Note: the PDK is modified. The flow below ran on IHP SG13G2 with a modified .lib file, in which the cells' delays, pin capacitances and power were randomly rescaled. The results are therefore not those of the original IHP SG13G2. The other PDK files (.lef, .gds, wire RC) are unchanged.

--- config.mk ---
export PLATFORM = ihp-sg13g2
export DESIGN_NAME = thunderbird_main_flat
export DESIGN_NICKNAME = d
export VERILOG_FILES = /design/src/rtl/thunderbird_main_if.sv /design/src/rtl/thunderbird_main.sv /design/src/flat_wrapper.sv
export SDC_FILE = /design/constraint.sdc
export NUM_CORES = 1
export LEC_CHECK = 0
export ABC_AREA = 1
export BUFFER_PORTS_ARGS = -buffer_cell sg13g2_buf_4
export CORE_AREA = 18 18 81 84
export DETAILED_ROUTE_END_ITERATION = 8
export DIE_AREA = 0 0 99 102
export GPL_TIMING_DRIVEN = 0
export LIB_FILES = /design/modified/sg13g2_stdcell_typ_1p20V_25C.lib
export SETUP_SLACK_MARGIN = 0.3
export SYNTH_ARGS = -nofsm -noshare
export SYNTH_HDL_FRONTEND = slang
export SYNTH_SLANG_ARGS = --single-unit
export TNS_END_PERCENT = 1
--- constraint.sdc ---
create_clock -name clka -period 0.8 [get_ports clka]
set_input_delay 0.16 -clock clka [delete_from_list [all_inputs] [get_ports clka]]
set_output_delay 0.16 -clock clka [all_outputs]
set_load 0.03 [all_outputs]
--- src/rtl/thunderbird_main_if.sv ---
// Lamp-controller bus: driver requests in, six lamp drives and the fault flag out.
interface thunderbird_main_if;
    logic brake;
    logic left;
    logic right;
    logic l0;
    logic l1;
    logic l2;
    logic r0;
    logic r1;
    logic r2;
    logic error;

    // Switch side: drives requests, observes lamps.
    modport master (
        output brake,
        output left,
        output right,
        input  l0,
        input  l1,
        input  l2,
        input  r0,
        input  r1,
        input  r2,
        input  error
    );

    // Lamp controller side.
    modport slave (
        input  brake,
        input  left,
        input  right,
        output l0,
        output l1,
        output l2,
        output r0,
        output r1,
        output r2,
        output error
    );
endinterface

--- src/rtl/thunderbird_main.sv ---
// Thunderbird tail-light sequencer: three-lamp inner-to-outer turn sweep per side,
// brake on the non-turning side, sticky fault when left and right are requested together.
// Outputs are decoded from registers only, so no request reaches a lamp combinationally.
module thunderbird_main (
    input  logic                 clka,
    input  logic                 restart,
    thunderbird_main_if.slave    bus
);

    localparam logic [1:0] DIR_NONE  = 2'd0;
    localparam logic [1:0] DIR_LEFT  = 2'd1;
    localparam logic [1:0] DIR_RIGHT = 2'd2;

    logic [1:0] r_phase;
    logic [1:0] r_dir;
    logic       r_err;
    logic       r_brake_q;

    logic [1:0] w_phase_nxt;
    logic [1:0] w_dir_nxt;
    logic       w_err_nxt;
    logic       w_both;

    logic [2:0] w_pattern;
    logic [2:0] w_left_lamps;
    logic [2:0] w_right_lamps;

    // Sweep pattern, lamp 0 innermost: dark, then one, two, three lamps lit.
    function automatic logic [2:0] sweep_pattern(input logic [1:0] phase);
        logic [2:0] pat;
        case (phase)
            2'd1:    pat = 3'b001;
            2'd2:    pat = 3'b011;
            2'd3:    pat = 3'b111;
            default: pat = 3'b000;
        endcase
        return pat;
    endfunction

    assign w_both = bus.left & bus.right;

    // Next-state rules: fault dominates; a new side restarts the sweep at phase 1.
    always_comb begin
        w_phase_nxt = 2'd0;
        w_dir_nxt   = DIR_NONE;
        w_err_nxt   = r_err;
        if (r_err || w_both) begin
            w_err_nxt = 1'b1;
        end else if (bus.left) begin
            w_dir_nxt   = DIR_LEFT;
            w_phase_nxt = (r_dir == DIR_LEFT) ? r_phase + 2'd1 : 2'd1;
        end else if (bus.right) begin
            w_dir_nxt   = DIR_RIGHT;
            w_phase_nxt = (r_dir == DIR_RIGHT) ? r_phase + 2'd1 : 2'd1;
        end
    end

    // State registers; restart clears everything, including the sticky fault.
    always_ff @(posedge clka or posedge restart) begin
        if (restart) begin
            r_phase   <= 2'd0;
            r_dir     <= DIR_NONE;
            r_err     <= 1'b0;
            r_brake_q <= 1'b0;
        end else begin
            r_phase   <= w_phase_nxt;
            r_dir     <= w_dir_nxt;
            r_err     <= w_err_nxt;
            r_brake_q <= bus.brake;
        end
    end

    assign w_pattern = sweep_pattern(r_phase);

    // Lamp decode: turning side shows the sweep, every other lamp shows the registered brake.
    always_comb begin
        w_left_lamps  = {3{r_brake_q}};
        w_right_lamps = {3{r_brake_q}};
        case (r_dir)
            DIR_LEFT:  w_left_lamps  = w_pattern;
            DIR_RIGHT: w_right_lamps = w_pattern;
            default:   ;
        endcase
    end

    assign bus.l0    = w_left_lamps[0];
    assign bus.l1    = w_left_lamps[1];
    assign bus.l2    = w_left_lamps[2];
    assign bus.r0    = w_right_lamps[0];
    assign bus.r1    = w_right_lamps[1];
    assign bus.r2    = w_right_lamps[2];
    assign bus.error = r_err;

endmodule

--- src/flat_wrapper.sv ---
// flat-port wrapper written by rule: the top's interface ports become plain ports
module thunderbird_main_flat 
  (clka, restart, bus_brake, bus_left, bus_right, bus_l0, bus_l1, bus_l2, bus_r0, bus_r1, bus_r2, bus_error);
  thunderbird_main_if bus_i ();
  input  logic clka;
  input  logic restart;
  input wire logic [$bits(bus_i.brake)-1:0] bus_brake;
  input wire logic [$bits(bus_i.left)-1:0] bus_left;
  input wire logic [$bits(bus_i.right)-1:0] bus_right;
  output wire logic [$bits(bus_i.l0)-1:0] bus_l0;
  output wire logic [$bits(bus_i.l1)-1:0] bus_l1;
  output wire logic [$bits(bus_i.l2)-1:0] bus_l2;
  output wire logic [$bits(bus_i.r0)-1:0] bus_r0;
  output wire logic [$bits(bus_i.r1)-1:0] bus_r1;
  output wire logic [$bits(bus_i.r2)-1:0] bus_r2;
  output wire logic [$bits(bus_i.error)-1:0] bus_error;
  assign bus_i.brake = bus_brake;
  assign bus_i.left = bus_left;
  assign bus_i.right = bus_right;
  assign bus_l0 = bus_i.l0;
  assign bus_l1 = bus_i.l1;
  assign bus_l2 = bus_i.l2;
  assign bus_r0 = bus_i.r0;
  assign bus_r1 = bus_i.r1;
  assign bus_r2 = bus_i.r2;
  assign bus_error = bus_i.error;
  thunderbird_main u_core (.clka(clka), .restart(restart), .bus(bus_i));
endmodule
--- ihp-sg13g2_excerpts/config.mk ---
# Excerpt of ihp-sg13g2/config.mk
# A value set with ?= is a default, which the design's own settings replace.
export DONT_USE_CELLS += \
sg13g2_lgcp_1 \
sg13g2_sighold \
sg13g2_slgcp_1 \
sg13g2_dfrbp_2
export MIN_ROUTING_LAYER    ?= Metal2
export MAX_ROUTING_LAYER    ?= Metal5
--- ihp-sg13g2_excerpts/tech.lef ---
# Excerpt of ihp-sg13g2/lef/sg13g2_tech.lef
LAYER Metal2
  TYPE ROUTING ;
  DIRECTION VERTICAL ;
  PITCH 0.48 ;
  WIDTH 0.20 ;
END Metal2
LAYER Metal3
  TYPE ROUTING ;
  DIRECTION HORIZONTAL ;
  PITCH 0.42 ;
  WIDTH 0.20 ;
END Metal3
LAYER Metal4
  TYPE ROUTING ;
  DIRECTION VERTICAL ;
  PITCH 0.48 ;
  WIDTH 0.20 ;
END Metal4
LAYER Metal5
  TYPE ROUTING ;
  DIRECTION HORIZONTAL ;
  PITCH 0.42 ;
  WIDTH 0.20 ;
END Metal5
# Excerpt of ihp-sg13g2/lef/sg13g2_stdcell.lef
SITE CoreSite
  CLASS CORE ;
  SIZE 0.48 BY 3.78 ;
END CoreSite
--- ihp-sg13g2_excerpts/setRC.tcl ---
# Excerpt of ihp-sg13g2/setRC.tcl
# kohm/um and pF/um, for estimates until the routed wires are extracted.
set_layer_rc -layer Metal2 -resistance 2.53519E-03 -capacitance 1.69121E-04
set_layer_rc -layer Metal3 -resistance 1.54329E-03 -capacitance 1.82832E-04
set_layer_rc -layer Metal4 -resistance 6.31424E-04 -capacitance 1.66454E-04
set_layer_rc -layer Metal5 -resistance 6.84051E-04 -capacitance 8.57431E-05
set_wire_rc -signal -resistance 2.07259E-03 -capacitance 1.73072E-04
set_wire_rc -clock -resistance 2.48603E-03 -capacitance 1.44812E-04
--- ihp-sg13g2_excerpts/modified/cells.lib ---
/* modified .lib: these are not the original PDK's values */
/* An excerpt, not the whole library; the values are the modified ones that the flow read. It holds,
   for a selection of cell families, the type with the most instances after synthesis (run 1). It
   also covers part of the worst setup path after layout (run 1). Some of that path's arcs have
   their delay table, with only the index points near the path's slews and loads. Further tables are
   examples, with their first few index points only. Other cells, attributes and tables are omitted.
   */
/* /design/modified/sg13g2_stdcell_typ_1p20V_25C.lib (modified) */
library (sg13g2_stdcell_typ_1p20V_25C) {
  delay_model : table_lookup;
  capacitive_load_unit (1,pf);
  leakage_power_unit : "1pW";
  time_unit : "1ns";
  voltage_unit : "1V";
  nom_voltage : 1.2;
  power_lut_template (POWER_7x7ds1) {
    variable_1 : input_transition_time;
    variable_2 : total_output_net_capacitance;
  }
  lu_table_template (TIMING_DELAY_7x7ds1) {
    variable_1 : input_net_transition;
    variable_2 : total_output_net_capacitance;
  }
  power_lut_template (passive_POWER_7x1ds1) {
    variable_1 : input_transition_time;
  }
  cell (sg13g2_buf_8) {
    area : 23.5872;
    pin (X) {
      direction : "output";
      function : "A";
      max_capacitance : 2.4;
      timing () {
        related_pin : "A";
        timing_sense : positive_unate;
        timing_type : combinational;
        cell_fall (TIMING_DELAY_7x7ds1) {
          index_1 ("0.0186, 0.0966");
          index_2 ("0.001, 0.1872");
          values ( \
            "0.0699753, 0.142728", \
            "0.11122, 0.185316" \
          );
        }
      }
    }
    pin (A) {
      direction : "input";
      capacitance : 0.00762354;
    }
  }
  cell (sg13g2_dfrbpq_1) {
    area : 48.9888;
    cell_leakage_power : 622.83;
    pin (Q) {
      direction : "output";
      function : "IQ";
      max_capacitance : 0.3;
    }
    pin (CLK) {
      direction : "input";
      capacitance : 0.00224344;
      internal_power () {
        rise_power (passive_POWER_7x1ds1) {
          index_1 ("0.0186, 0.0966");
          values ( \
            "0.0151341, 0.0146049" \
          );
        }
      }
    }
    pin (D) {
      direction : "input";
      capacitance : 0.00114989;
    }
    pin (RESET_B) {
      direction : "input";
      capacitance : 0.00412019;
    }
    ff (IQ,IQN) {
      clear : "RESET_B'";
      clocked_on : "CLK";
      next_state : "D";
    }
  }
  cell (sg13g2_dfrbpq_2) {
    area : 50.8032;
    pin (Q) {
      direction : "output";
      function : "IQ";
      max_capacitance : 0.6;
      timing () {
        related_pin : "CLK";
        timing_sense : non_unate;
        timing_type : rising_edge;
        cell_rise (TIMING_DELAY_7x7ds1) {
          index_1 ("0.0186, 0.0966, 0.174");
          index_2 ("0.001, 0.0468");
          values ( \
            "0.190926, 0.272739", \
            "0.233732, 0.315535", \
            "0.263015, 0.3448" \
          );
        }
      }
    }
    pin (CLK) {
      direction : "input";
      capacitance : 0.00225104;
    }
    pin (D) {
      direction : "input";
      capacitance : 0.00115286;
    }
    pin (RESET_B) {
      direction : "input";
      capacitance : 0.00415588;
    }
    ff (IQ,IQN) {
      clear : "RESET_B'";
      clocked_on : "CLK";
      next_state : "D";
    }
  }
  cell (sg13g2_inv_2) {
    area : 7.2576;
    cell_leakage_power : 277.103;
    pin (Y) {
      direction : "output";
      function : "!(A)";
      max_capacitance : 0.6;
      timing () {
        related_pin : "A";
        timing_sense : negative_unate;
        timing_type : combinational;
        cell_fall (TIMING_DELAY_7x7ds1) {
          index_1 ("0.0186, 0.0966");
          index_2 ("0.001, 0.0468");
          values ( \
            "0.0166107, 0.0688002", \
            "0.0328494, 0.112559" \
          );
        }
      }
      internal_power () {
        related_pin : "A";
        rise_power (POWER_7x7ds1) {
          index_1 ("0.0186, 0.0966, 0.174");
          index_2 ("0.001, 0.0468");
          values ( \
            "0.00359935, 0.00499084", \
            "0.00378143, 0.00430402", \
            "0.00450445, 0.00417709" \
          );
        }
      }
    }
    pin (A) {
      direction : "input";
      capacitance : 0.00436966;
    }
  }
  cell (sg13g2_inv_4) {
    area : 10.8864;
    pin (Y) {
      direction : "output";
      function : "!(A)";
      max_capacitance : 1.2;
      timing () {
        related_pin : "A";
        timing_sense : negative_unate;
        timing_type : combinational;
        cell_fall (TIMING_DELAY_7x7ds1) {
          index_1 ("0.0186, 0.0966");
          index_2 ("0.001, 0.0936");
          values ( \
            "0.015614, 0.0692297", \
            "0.0307011, 0.11297" \
          );
        }
      }
    }
    pin (A) {
      direction : "input";
      capacitance : 0.00864025;
    }
  }
  cell (sg13g2_nand2_2) {
    area : 10.8864;
    cell_leakage_power : 208.774;
    pin (Y) {
      direction : "output";
      function : "!(A*B)";
      max_capacitance : 0.6;
      timing () {
        related_pin : "A";
        timing_sense : negative_unate;
        timing_type : combinational;
        cell_rise (TIMING_DELAY_7x7ds1) {
          index_1 ("0.0186, 0.0966");
          index_2 ("0.001, 0.0468");
          values ( \
            "0.0153336, 0.0650198", \
            "0.0292289, 0.097014" \
          );
        }
      }
      internal_power () {
        related_pin : "B";
        rise_power (POWER_7x7ds1) {
          index_1 ("0.0186, 0.0966, 0.174");
          index_2 ("0.001, 0.0468");
          values ( \
            "0.00429811, 0.00466964", \
            "0.00398447, 0.00436372", \
            "0.0042835, 0.00427952" \
          );
        }
      }
    }
    pin (A) {
      direction : "input";
      capacitance : 0.00419372;
    }
    pin (B) {
      direction : "input";
      capacitance : 0.00428485;
    }
  }
  cell (sg13g2_nand3_1) {
    area : 9.072;
    pin (Y) {
      direction : "output";
      function : "!(A*B*C)";
      max_capacitance : 0.3;
      timing () {
        related_pin : "B";
        timing_sense : negative_unate;
        timing_type : combinational;
        cell_fall (TIMING_DELAY_7x7ds1) {
          index_1 ("0.0186, 0.0966");
          index_2 ("0.001, 0.0234");
          values ( \
            "0.0399861, 0.141482", \
            "0.0594757, 0.167299" \
          );
        }
      }
    }
    pin (A) {
      direction : "input";
      capacitance : 0.00215983;
    }
    pin (B) {
      direction : "input";
      capacitance : 0.00225712;
    }
    pin (C) {
      direction : "input";
      capacitance : 0.00223438;
    }
  }
  cell (sg13g2_nor2_2) {
    area : 10.8864;
    cell_leakage_power : 359.918;
    pin (Y) {
      direction : "output";
      function : "!(A+B)";
      max_capacitance : 0.3;
      timing () {
        related_pin : "A";
        timing_sense : negative_unate;
        timing_type : combinational;
        cell_rise (TIMING_DELAY_7x7ds1) {
          index_1 ("0.0186, 0.0966, 0.174");
          index_2 ("0.001, 0.0234, 0.039");
          values ( \
            "0.0346672, 0.0934586, 0.133373", \
            "0.0552007, 0.12047, 0.161085", \
            "0.0656396, 0.141442, 0.184426" \
          );
        }
      }
    }
    pin (A) {
      direction : "input";
      capacitance : 0.00412036;
    }
    pin (B) {
      direction : "input";
      capacitance : 0.00397907;
    }
  }
}
Results with the modified .lib:
# The excerpt's cells in the synthesized netlist (run 1)

Cells by type:

| library cell                 | count | area of all instances (sq um) |
|---|---|---|
| nand2_2                      | 10    | 108.9 |
| dfrbpq_1                     | 6     | 293.9 |
| inv_2                        | 5     | 36.3 |
| nand3_1                      | 4     | 36.3 |
| nor2_2                       | 3     | 32.7 |
| inv_4                        | 1     | 10.9 |
| types not in the excerpt (4) | 17    | 123.4 |
| total                        | 46    | 642.3 |

# Slew, load and delay along the final worst setup path (run 1)

Extracted parasitics: loads include the wires, and delays are computed at the effective capacitance, not at the whole load.

Path kind: register to output
Launch clock arrival: 0.1553 ns

Arc by arc:

| library cell | pins     | edges        | input wire delay (ns) | input slew (ns) | fanout | output load (pF) | cell delay (ns) | output arrival (ns) |
|---|---|---|---|---|---|---|---|---|
| dfrbpq_2     | CLK to Q | rise to rise | 0.0000                | 0.0399          | 2      | 0.0112           | 0.2209          | 0.3762 |
| inv_2        | A to Y   | rise to fall | 0.0001                | 0.0421          | 1      | 0.0054           | 0.0273          | 0.4036 |
| nand2_2      | A to Y   | fall to rise | 0.0000                | 0.0175          | 3      | 0.0182           | 0.0335          | 0.4372 |
| inv_4        | A to Y   | rise to fall | 0.0002                | 0.0378          | 3      | 0.0127           | 0.0270          | 0.4644 |
| nand2_2      | A to Y   | fall to rise | 0.0000                | 0.0178          | 2      | 0.0069           | 0.0216          | 0.4860 |
| nand3_1      | B to Y   | rise to fall | 0.0000                | 0.0296          | 1      | 0.0088           | 0.0781          | 0.5642 |
| buf_8        | A to X   | fall to fall | 0.0001                | 0.0699          | 1      | 0.0340           | 0.1100          | 0.6742 |

Arrival time: 0.6748 ns
Required time: 0.6400 ns
Path slack: -0.0348 ns

Results with the modified .lib:
==> key figures, run 1 <==
Synthesis
  • Syn Std Cell Area: approximately 640 sq um
  • Cells after synthesis: 46
  • Post-Syn Nets: 51
  • Yosys warns: 1
  • Sequential-to-total area share from yosys stat: roughly 46%
  • Post-synth cell types: 10
  • Syn_area_per_cell: ~14 sq um
  • #FFs+latches synth: 6

Die
  • Rows: 17
  • Die Width: approximately 99 um
  • Core ar.: roughly 4000 sq um
  • # Taps: 0
  • Initial Utilization: 16.0%
  • Chip height: between 100 and 150 um
  • Die ar.: just over 10000 sq um
  • # IOs: 12

Job
  • Max cap viols: 0

Critical path
  • RR Endpoint: u_core.r_phase[1]
  • RR Startpoint: u_core.r_dir[1]
  • Worst setup EP type: output pin
  • CP arrival: ~670 ps
  • Crit start category: register
  • FF-to-FF setup slack: 120 ps
  • Worst path required time: about 640 ps
  • CP Class: register to output pin
  • Crit-path max FO: 3
  • Reg2Reg Depth: 7

Global route
  • First-pass GRT wire length: 2060 um
  • GRT overflow: 0
  • GR Util Metal2: a little over 4%
  • GRT Total Usage: under 10%
  • Initial antenna violation count: 0
  • Vias in the first global route: 359
  • Metal3 Use GR: 3.86%
  • Largest net degree at the start of global routing: 7
  • GR Metal4 Demand/Resource: 0%
  • GR peak layer: Metal2

Timing
  • Max-fanout violation count: 0
  • Slew headroom: a little over nine tenths
  • Setup TNS: -78.3 ps
  • Worst slew pin tran: 129 ps
  • Fin Clk Skew: approximately 3 ps
  • Final setup fails: 4
  • RSZ-0062 raised after global routing: yes
  • Post-route setup slack: -34.8 ps
  • Final period util: 104%
  • Final hold vios: 0
  • FMAX: 1200 MHz
  • Hold WS: 99.3 ps
  • Crit path time final: 835 ps
  • Fin. max-slew vios: 0

Place
  • GP Congestion: 0.472
  • Post-DP HPWL: 949 um
  • I/O Buffers: 11

Status
  • Status: finished, violations left
  • Failing checks: setup timing

Min path
  • Hold Path Stages: 1
  • Worst hold endpoint: u_core.r_brake_q
  • Hold Crit Class: input pin to register
  • Worst hold start: bus_brake

Route
  • DRT Pass-1 Iters: 2
  • Vias/cell: 4.81
  • Post-route DRC: 0
  • Routed WL: 1180 um
  • Via Count: 308
  • Initial DRC count: 17
  • DR WL/cell: around 18 um
  • DRT antenna net count: 0

Clocking
  • CTS tree: done
  • Max Buffers Root-to-Sink: 2
  • Root buffer cell: buf_2
  • Clock net sink count: 6
  • CTS Buf Count: 3
  • Clock transition at the registers of the reported paths: around 40 ps
  • Worst skew pair latency: 160 ps
  • CTS H-tree depth: 1
  • Post-CTS Hold Fix Bufs: 0

Power and ir drop
  • Leak: between 0.2 and 0.3 uW
  • Peak supply drop: around 7.8 mV
  • PwrDens: between 800 and 900 nW/um^2

Finish
  • Area growth syn-to-layout: 48.3%
  • Antenna cells: 0
  • FILL cells: 290
  • Share of layout cells above drive strength 1: 68.8%
  • Nets: 71
[registers in the layout, indices dropped and copies added (netlist names)]
signal            cells
u_core.r_brake_q      1
u_core.r_dir          2
u_core.r_phase        2
u_core.bus.error      1
[cell families (layout without fill, tap and decap cells)]
group	Yosys count	count (layout)	synth area share, %
flops	6	6	45.8
simple gates	32	32	45.2
buf+inv	8	26	9.04
[layout by cell type, fill, tap and decap left out]
master and n:
buf_1 2, buf_2 5, buf_4 5, buf_8 6, dfrbpq_1 4, dfrbpq_2 2, inv_1 2, inv_2 3
inv_4 3, nand2_1 5, nand2_2 15, nand2b_1 2, nand3_1 4, nor2_1 1, nor2_2 5
[cell type report]
class | instances | area, sq um | share of cell area, %
clock buffers | 3 | 27.2 | 2.86
inverters | 8 | 65.3 | 6.86
multi-input cells | 32 | 316 | 33.1
flip-flops and latches | 6 | 298 | 31.2
repair buffers | 15 | 247 | 25.9
[metal layers]
layer / vias up / routed length, um
Metal4: 0 / 0
Metal3: 0 / 617
Metal5: - / 0
Metal2: 131 / 557
Metal1: 177 / -
[through the flow]
step           setup slack, ps  cell area [sq um]  std cells  utilization (%)  total power (uW)
6_report                 -34.8                953         64             23.8               772
2_1_floorplan              171                642         46                -               580
3_3_place_gp               152                802         57             20.0               617
4_1_cts                  -42.6                929         63             23.2               776
3_5_place_dp               140                802         57             20.0               617
5_1_grt                   -124                953         64             23.8               803
[synth_stat cells]
library cell  instances  area share [%]
nand2_2              10              17
inv_2                 5             5.6
nor2_2                3             5.1
nand2_1              10              11
inv_1                 2             1.7
nor2_1                3             3.4
nand3_1               4             5.6
dfrbpq_1              6              46
nand2b_1              2             2.8
inv_4                 1             1.7
[worst max path at each step]
stage / start / endpoint / slack, ps / depth (start not counted)
6_report: u_core.r_dir[1] / bus_l0 / -30 / 6
4_1_cts: u_core.r_dir[1] / bus_l0 / -40 / 6
2_1_floorplan: u_core.r_dir[1] / bus_l0 / 170 / 5
3_3_place_gp: u_core.r_dir[1] / bus_l0 / 150 / 6
5_1_grt: u_core.r_dir[1] / bus_l0 / -120 / 6
3_5_place_dp: u_core.r_dir[1] / bus_l0 / 140 / 6
[power breakdown]
part           internal [uW]  switching, uW  total [uW]
clock network           85.7           57.6         144
registers                546           1.10         547
logic                   48.2           33.1        81.3
total                    680           91.8         772
[critical path, stage by stage, from the launching register on]
cell,delay [ps]
dfrbpq_2,220
inv_2,30
nand2_2,30
inv_4,30
nand2_2,20
nand3_1,80
buf_8,110
[timing repair]
| item | in CTS | in global routing |
|---|---|---|
| setup buffers | 3 | 1 |
| endpoints found under the setup margin | 10 | 10 |
| pin swaps | 4 | 4 |
| gates resized for setup | 13 | 6 |
No activity file was read; power rests on OpenSTA's default activity.
==> run 2: changes to the inputs <==
--- a/config.mk
+++ b/config.mk
@@ -5,13 +5,13 @@
 export SDC_FILE = /design/constraint.sdc
 export NUM_CORES = 1
 export LEC_CHECK = 0
-export ABC_AREA = 1
 export BUFFER_PORTS_ARGS = -buffer_cell sg13g2_buf_4
 export CORE_AREA = 18 18 81 84
 export DETAILED_ROUTE_END_ITERATION = 8
 export DIE_AREA = 0 0 99 102
 export GPL_TIMING_DRIVEN = 0
 export LIB_FILES = /design/modified/sg13g2_stdcell_typ_1p20V_25C.lib
+export PLACE_DENSITY_LB_ADDON = 0.25
 export SETUP_SLACK_MARGIN = 0.3
 export SYNTH_ARGS = -nofsm -noshare
 export SYNTH_HDL_FRONTEND = slang
Results with the modified .lib:
==> key figures, run 2 <==
Synthesis
  • Cells after synthesis: 34 (was 46)
  • Sequential-to-total area share from yosys stat: 53.3% (was 45.8%)
  • Post-synth cell types: 12 (was 10)
  • #FFs+latches synth: 6 (unchanged)
  • Post-Syn Nets: 39 (was 51)
  • Area share of the largest cell type after synthesis: 53.3% (was 45.8%)
  • Largest area contributor in the netlist: dfrbpq_1 (unchanged)
  • Most frequent cells after synthesis: o21ai_1, dfrbpq_1, nor2_1 (was nand2_1, nand2_2, dfrbpq_1)
  • Synth area leaders: dfrbpq_1, o21ai_1, nor2_1 (was dfrbpq_1, nand2_2, nand2_1)
  • Syn Std Cell Area: 552 sq um (was 642 sq um)
  • Syn_area_per_cell: 16.2 sq um (was 14.0 sq um)
  • Yosys warns: 1 (unchanged)
  • Ys flop type: dfrbpq_1 (unchanged)
  • Count leader, synth: o21ai_1

Clocking
  • Root buffer cell: buf_2 (unchanged)
  • Clock transition at the registers of the reported paths: 40 ps (about the same)
  • CTS H-tree depth: 1 (unchanged)
  • CTS Buf Count: 3 (unchanged)
  • CTS tree: done (unchanged)
  • Clock net sink count: 6 (unchanged)
  • Max Buffers Root-to-Sink: 2 (unchanged)
  • Worst skew pair latency: 160 ps (about the same)

Global route
  • GRT Total Usage: 1.74% (was 1.99%)
  • Vias in the first global route: 286 (was 359)
  • Initial antenna violation count: 0 (unchanged)
  • Largest net degree at the start of global routing: 7 (unchanged)
  • GRT overflow: 0 (unchanged)
  • First-pass GRT wire length: 1660 um (was 2060 um)

Place
  • I/O Buffers: 11 (unchanged)
  • Post-DP HPWL: 895 um (was 949 um)
  • Setup Slack @ Placement: 15.8 ps (was 140 ps)
  • GP Congestion: 0.452 (was 0.472)

Critical path
  • CP Class: register to output pin (unchanged)
  • Crit start category: register (unchanged)
  • Reg2Reg Depth: 4 (was 7)
  • Worst path required time: 640 ps (about the same)
  • RR Startpoint: u_core.r_dir[0] (was u_core.r_dir[1])
  • FF-to-FF setup slack: 10 ps (was 120 ps)
  • Worst Setup SP: u_core.r_dir[1] (unchanged)
  • CP arrival: 770 ps (was 670 ps)
  • Crit-path max FO: 5 (was 3)
  • CP Capture Point: bus_l2 (was bus_l0)
  • RR Endpoint: u_core.r_phase[1] (unchanged)
  • Worst setup EP type: output pin (unchanged)

Die
  • Die Width: 99 um (unchanged)
  • # Taps: 0 (unchanged)
  • Rows: 17 (unchanged)
  • Core ar.: 4010 sq um (unchanged)
  • Chip height: 102 um (unchanged)
  • Die ar.: 10100 sq um (unchanged)
  • # IOs: 12 (unchanged)
  • Initial Utilization: 13.8% (was 16.0%)

Route
  • DRT Pass-1 Iters: 3 (was 2)
  • DR WL/cell: 22.7 um (was 18.4 um)
  • Initial DRC count: 25 (was 17)
  • Post-route DRC: 0 (unchanged)
  • Routed WL: 1160 um (was 1180 um)
  • Via Count: 283 (was 308)
  • Vias/cell: 5.55 (was 4.81)
  • DRT antenna net count: 0 (unchanged)

Finish
  • Area growth syn-to-layout: 41.4% (was 48.3%)
  • Share of layout cells above drive strength 1: 37.3% (was 68.8%)
  • Antenna cells: 0 (unchanged)
  • Most common cell after layout, fill and taps aside: buf_4 (was nand2_2)
  • Most frequent cells in the layout: buf_4, o21ai_1, nor2_1 (was nand2_2, buf_8)
  • Top Registers: u_core.r_dir (2), u_core.r_phase (2) (unchanged)
  • Nets: 58 (was 71)

Status
  • Status: finished, violations left (unchanged)
  • Failing checks: setup timing (unchanged)

Timing
  • Max-fanout violation count: 0 (unchanged)
  • Fin. max-slew vios: 0 (unchanged)
  • Hold WS: 99.2 ps (was 99.3 ps)
  • Final setup fails: 6 (was 4)
  • Crit path time final: 932 ps (was 835 ps)
  • RSZ-0062 raised after global routing: yes (unchanged)
  • Final hold vios: 0 (unchanged)
  • Slew headroom: 94.3% (was 94.9%)
  • Worst slew pin tran: 143 ps (was 129 ps)
  • FMAX: 1070 MHz (was 1200 MHz)
  • Fin Clk Skew: 0.664 ps (was 3.00 ps)
  • Post-route setup slack: -132 ps (was -34.8 ps)
  • Final period util: 117% (was 104%)

Power and ir drop
  • Peak supply drop: 1.61 mV (was 7.79 mV)
  • PwrDens: 967 nW/um^2 (was 811 nW/um^2)
  • Leak: 0.298 uW (was 0.289 uW)

Job
  • Max cap viols: 0 (unchanged)

Min path
  • Hold Crit Class: input pin to register (unchanged)
  • Worst hold start: bus_brake (unchanged)
[run 2: worst max-delay path: stages, from the launching register on]
cell      delay, ps
dfrbpq_2        220
nand2b_2        100
o21ai_1         140
buf_4           160
[run 2: cell type report]
class / instances / area (sq um)
multi-input cells: 25 / 247
fillers: 299 / 3230
clock buffers: 3 / 27.2
repair buffers: 14 / 191
inverters: 3 / 16.3
flip-flops and latches: 6 / 299
[run 2: worst min-delay path by stage]
stage / slack, ps / endpoint / cells past startpoint
global route: 80 / u_core.r_brake_q / 1
detailed placement: 260 / u_core.r_brake_q / 1
floorplan: 200 / u_core.r_brake_q / 0
CTS: 90 / u_core.r_brake_q / 1
finish: 100 / u_core.r_brake_q / 1
global placement: 260 / u_core.r_brake_q / 1
[run 2: timing repair]
action | 4_1_cts | 5_1_grt
resized for setup | 3 | 2
hold endpoints to repair | 0 | 0
setup buffers | 2 | 1
pin swaps | 5 | 3
hold buffers | 0 | 0
cloned | 0 | 0
setup endpoints to repair | 11 | 11
[run 2: per-layer routing]
metal	up-vias	wire length (um)	global-route usage [%]
Metal1	153	-	-
Metal2	128	636	4.70
Metal3	2	509	2.49
Metal4	0	10	0
Metal5	-	0	0
[run 2: cell families (layout without fill, tap and decap cells)]
kind of cell | count (synthesis) | in the layout | share of synthesized area (%)
compound gates | 10 | 10 | 18.1
xor+xnor | 1 | 1 | 2.63
buf+inv | 3 | 20 | 2.96
flops | 6 | 6 | 53.3
simple gates | 14 | 14 | 23.0
[run 2: power by group]
| group | internal [uW] | total, uW | switching [uW] |
|---|---|---|---|
| Sequential | 547 | 547 | 0.517 |
| Clock | 85.7 | 143 | 57.3 |
| Combinational | 32.5 | 63.8 | 31.4 |
[run 2: through the flow]
stage	std cells	utilization, %	cell area (sq um)	power (uW)	TNS [ps]
after floorplan	34	-	552	579	0
after global placement	45	17.7	711	618	0
after detailed placement	45	17.7	711	617	0
after CTS	50	19.1	766	761	-902
after global routing	51	19.5	780	782	-1290
final	51	19.5	780	755	-739
==> run 3: changes to the inputs <==
==> constraint.sdc (replaced) <==
create_clock -name clka -period 1.09 [get_ports clka]
set_input_delay 0.218 -clock clka [delete_from_list [all_inputs] [get_ports clka]]
set_output_delay 0.218 -clock clka [all_outputs]
set_load 0.03 [all_outputs]
Results with the modified .lib:
==> key figures, run 3 (synthesis gave the netlist of run 2 again) <==
Timing
  • Setup TNS: 0 ps (was -739 ps)
  • Max-fanout violation count: 0 (unchanged)
  • Final hold vios: 0 (unchanged)
  • Fin. max-slew vios: 0 (unchanged)
  • Final setup fails: 0 (was 6)
  • Hold WS: 157 ps (was 99.2 ps)
  • Slew headroom: 94.3% (about the same)
  • Final period util: between 90% and 100%
  • FMAX: 1010 MHz
  • Fin Clk Skew: 0.252 ps (was 0.664 ps)
  • Post-route setup slack: 96.2 ps (was -132 ps)
  • Crit path time final: 994 ps
  • RSZ-0062 raised after global routing: yes (unchanged)
  • Worst slew pin tran: 143 ps (about the same)

Clocking
  • Root buffer cell: buf_2 (unchanged)
  • CTS H-tree depth: 1 (unchanged)
  • Clock transition at the registers of the reported paths: 40 ps (about the same)
  • Worst skew pair latency: 160 ps (about the same)
  • Max Buffers Root-to-Sink: 2 (unchanged)
  • CTS Buf Count: 3 (unchanged)
  • CTS tree: done (unchanged)
  • Clock net sink count: 6 (unchanged)

Finish
  • Area growth syn-to-layout: 39.5% (was 41.4%)
  • Share of layout cells above drive strength 1: 35.3% (was 37.3%)
  • Nets: 58 (unchanged)
  • Antenna cells: 0 (unchanged)
  • Most common cell after layout, fill and taps aside: buf_4 (unchanged)
  • Most frequent cells in the layout: buf_4, o21ai_1, nor2_1, dfrbpq_1 (was buf_4, o21ai_1, nor2_1)
  • Top Registers: u_core.r_dir (2), u_core.r_phase (2) (unchanged)

Critical path
  • Crit-path max FO: 5 (unchanged)
  • Worst path required time: 870 ps (was 640 ps)
  • Crit start category: register (unchanged)
  • Worst setup EP type: output pin (unchanged)
  • CP Class: register to output pin (unchanged)
  • CP arrival: 780 ps (was 770 ps)
  • Reg2Reg Depth: 4 (unchanged)
  • RR Startpoint: u_core.r_dir[0] (unchanged)
  • Worst Setup SP: u_core.r_dir[1] (unchanged)
  • CP Capture Point: bus_l0 (was bus_l2)
  • FF-to-FF setup slack: 300 ps (was 10 ps)
  • RR Endpoint: u_core.r_phase[1] (unchanged)

Global route
  • Initial antenna violation count: 0 (unchanged)
  • Vias in the first global route: 283 (was 286)
  • GRT overflow: 0 (unchanged)
  • First-pass GRT wire length: 1650 um (was 1660 um)
  • Largest net degree at the start of global routing: 7 (unchanged)
  • GRT Total Usage: 1.73% (was 1.74%)

Die
  • Core ar.: 4010 sq um (unchanged)
  • Chip height: 102 um (unchanged)
  • Die Width: 99 um (unchanged)
  • Rows: 17 (unchanged)
  • Initial Utilization: 13.8% (unchanged)
  • Die ar.: 10100 sq um (unchanged)
  • # Taps: 0 (unchanged)
  • # IOs: 12 (unchanged)

Place
  • Post-DP HPWL: 895 um (unchanged)
  • GP Congestion: 0.452 (unchanged)
  • Setup Slack @ Placement: 248 ps (was 15.8 ps)
  • I/O Buffers: 11 (unchanged)

Route
  • Post-route DRC: 0 (unchanged)
  • Via Count: 283 (unchanged)
  • Wl on Metal2: 642 um (was 636 um)
  • Initial DRC count: 33 (was 25)
  • Metal4 WL post-DR: 10 um (unchanged)
  • Routed WL: 1160 um (unchanged)
  • DR WL/cell: 22.7 um (unchanged)
  • DRT antenna net count: 0 (unchanged)
  • Metal3 wire len: 503 um (was 509 um)
  • Vias/cell: 5.55 (unchanged)
  • DRT Pass-1 Iters: 3 (unchanged)

Power and ir drop
  • Leak: 0.298 uW (about the same)
  • Peak supply drop: 1.95 mV (was 1.61 mV)
  • PwrDens: 719 nW/um^2 (was 967 nW/um^2)

Min path
  • Hold Crit Class: input pin to register (unchanged)
  • Hold Path Stages: 1 (unchanged)

Status
  • Status: finished, final reports clean (was finished, violations left)

Job
  • Max cap viols: 0 (unchanged)
run 3: routing by layer:
layer | vias up | track usage (%) | share of wire, %
Metal1 | 153 | - | -
Metal2 | 128 | 4.70 | 56
Metal3 | 2 | 2.45 | 44
Metal4 | 0 | 0 | 0.87
Metal5 | - | 0 | 0
run 3: what timing repair did:
action                     CTS  global route
setup endpoints to repair    6             8
pin swaps                    1             2
hold buffers                 0             0
setup buffers                2             1
resized for setup            1             2
run 3: worst min-delay path by stage:
stage	start	end	slack (ps)
6_report	bus_brake	u_core.r_brake_q	160
5_1_grt	bus_brake	u_core.r_brake_q	140
3_3_place_gp	u_core.bus.error	u_core.r_dir[1]	300
4_1_cts	bus_brake	u_core.r_brake_q	150
3_5_place_dp	u_core.bus.error	u_core.r_dir[1]	290
2_1_floorplan	bus_brake	u_core.r_brake_q	250
run 3: cell type report:
class                           instances  area, sq um
Clock buffer                            3         27.2
Fill cell                             302         3240
Inverter                                3         16.3
Multi-Input combinational cell         25          247
Sequential cell                         6          298
Timing Repair Buffer                   14          181
run 3: per-stage QoR:
step | util [%] | total power (uW) | cell area (sq um) | instances
2_1_floorplan | - | 425 | 552 | 34
3_3_place_gp | 17.7 | 453 | 711 | 45
3_5_place_dp | 17.7 | 453 | 711 | 45
4_1_cts | 18.8 | 558 | 755 | 50
5_1_grt | 19.2 | 573 | 769 | 51
6_report | 19.2 | 553 | 769 | 51
run 3: critical path, cell delays in order, from the launching register on:
cell and delay [ps]:
dfrbpq_2 220, nand2b_2 100, o21ai_1 140, buf_4 160
run 3: power breakdown:
part / switching, uW / total, uW / internal (uW)
logic: 22.9 / 46.8 / 23.8
registers: 0.381 / 401 / 401
clock network: 41.7 / 105 / 62.9
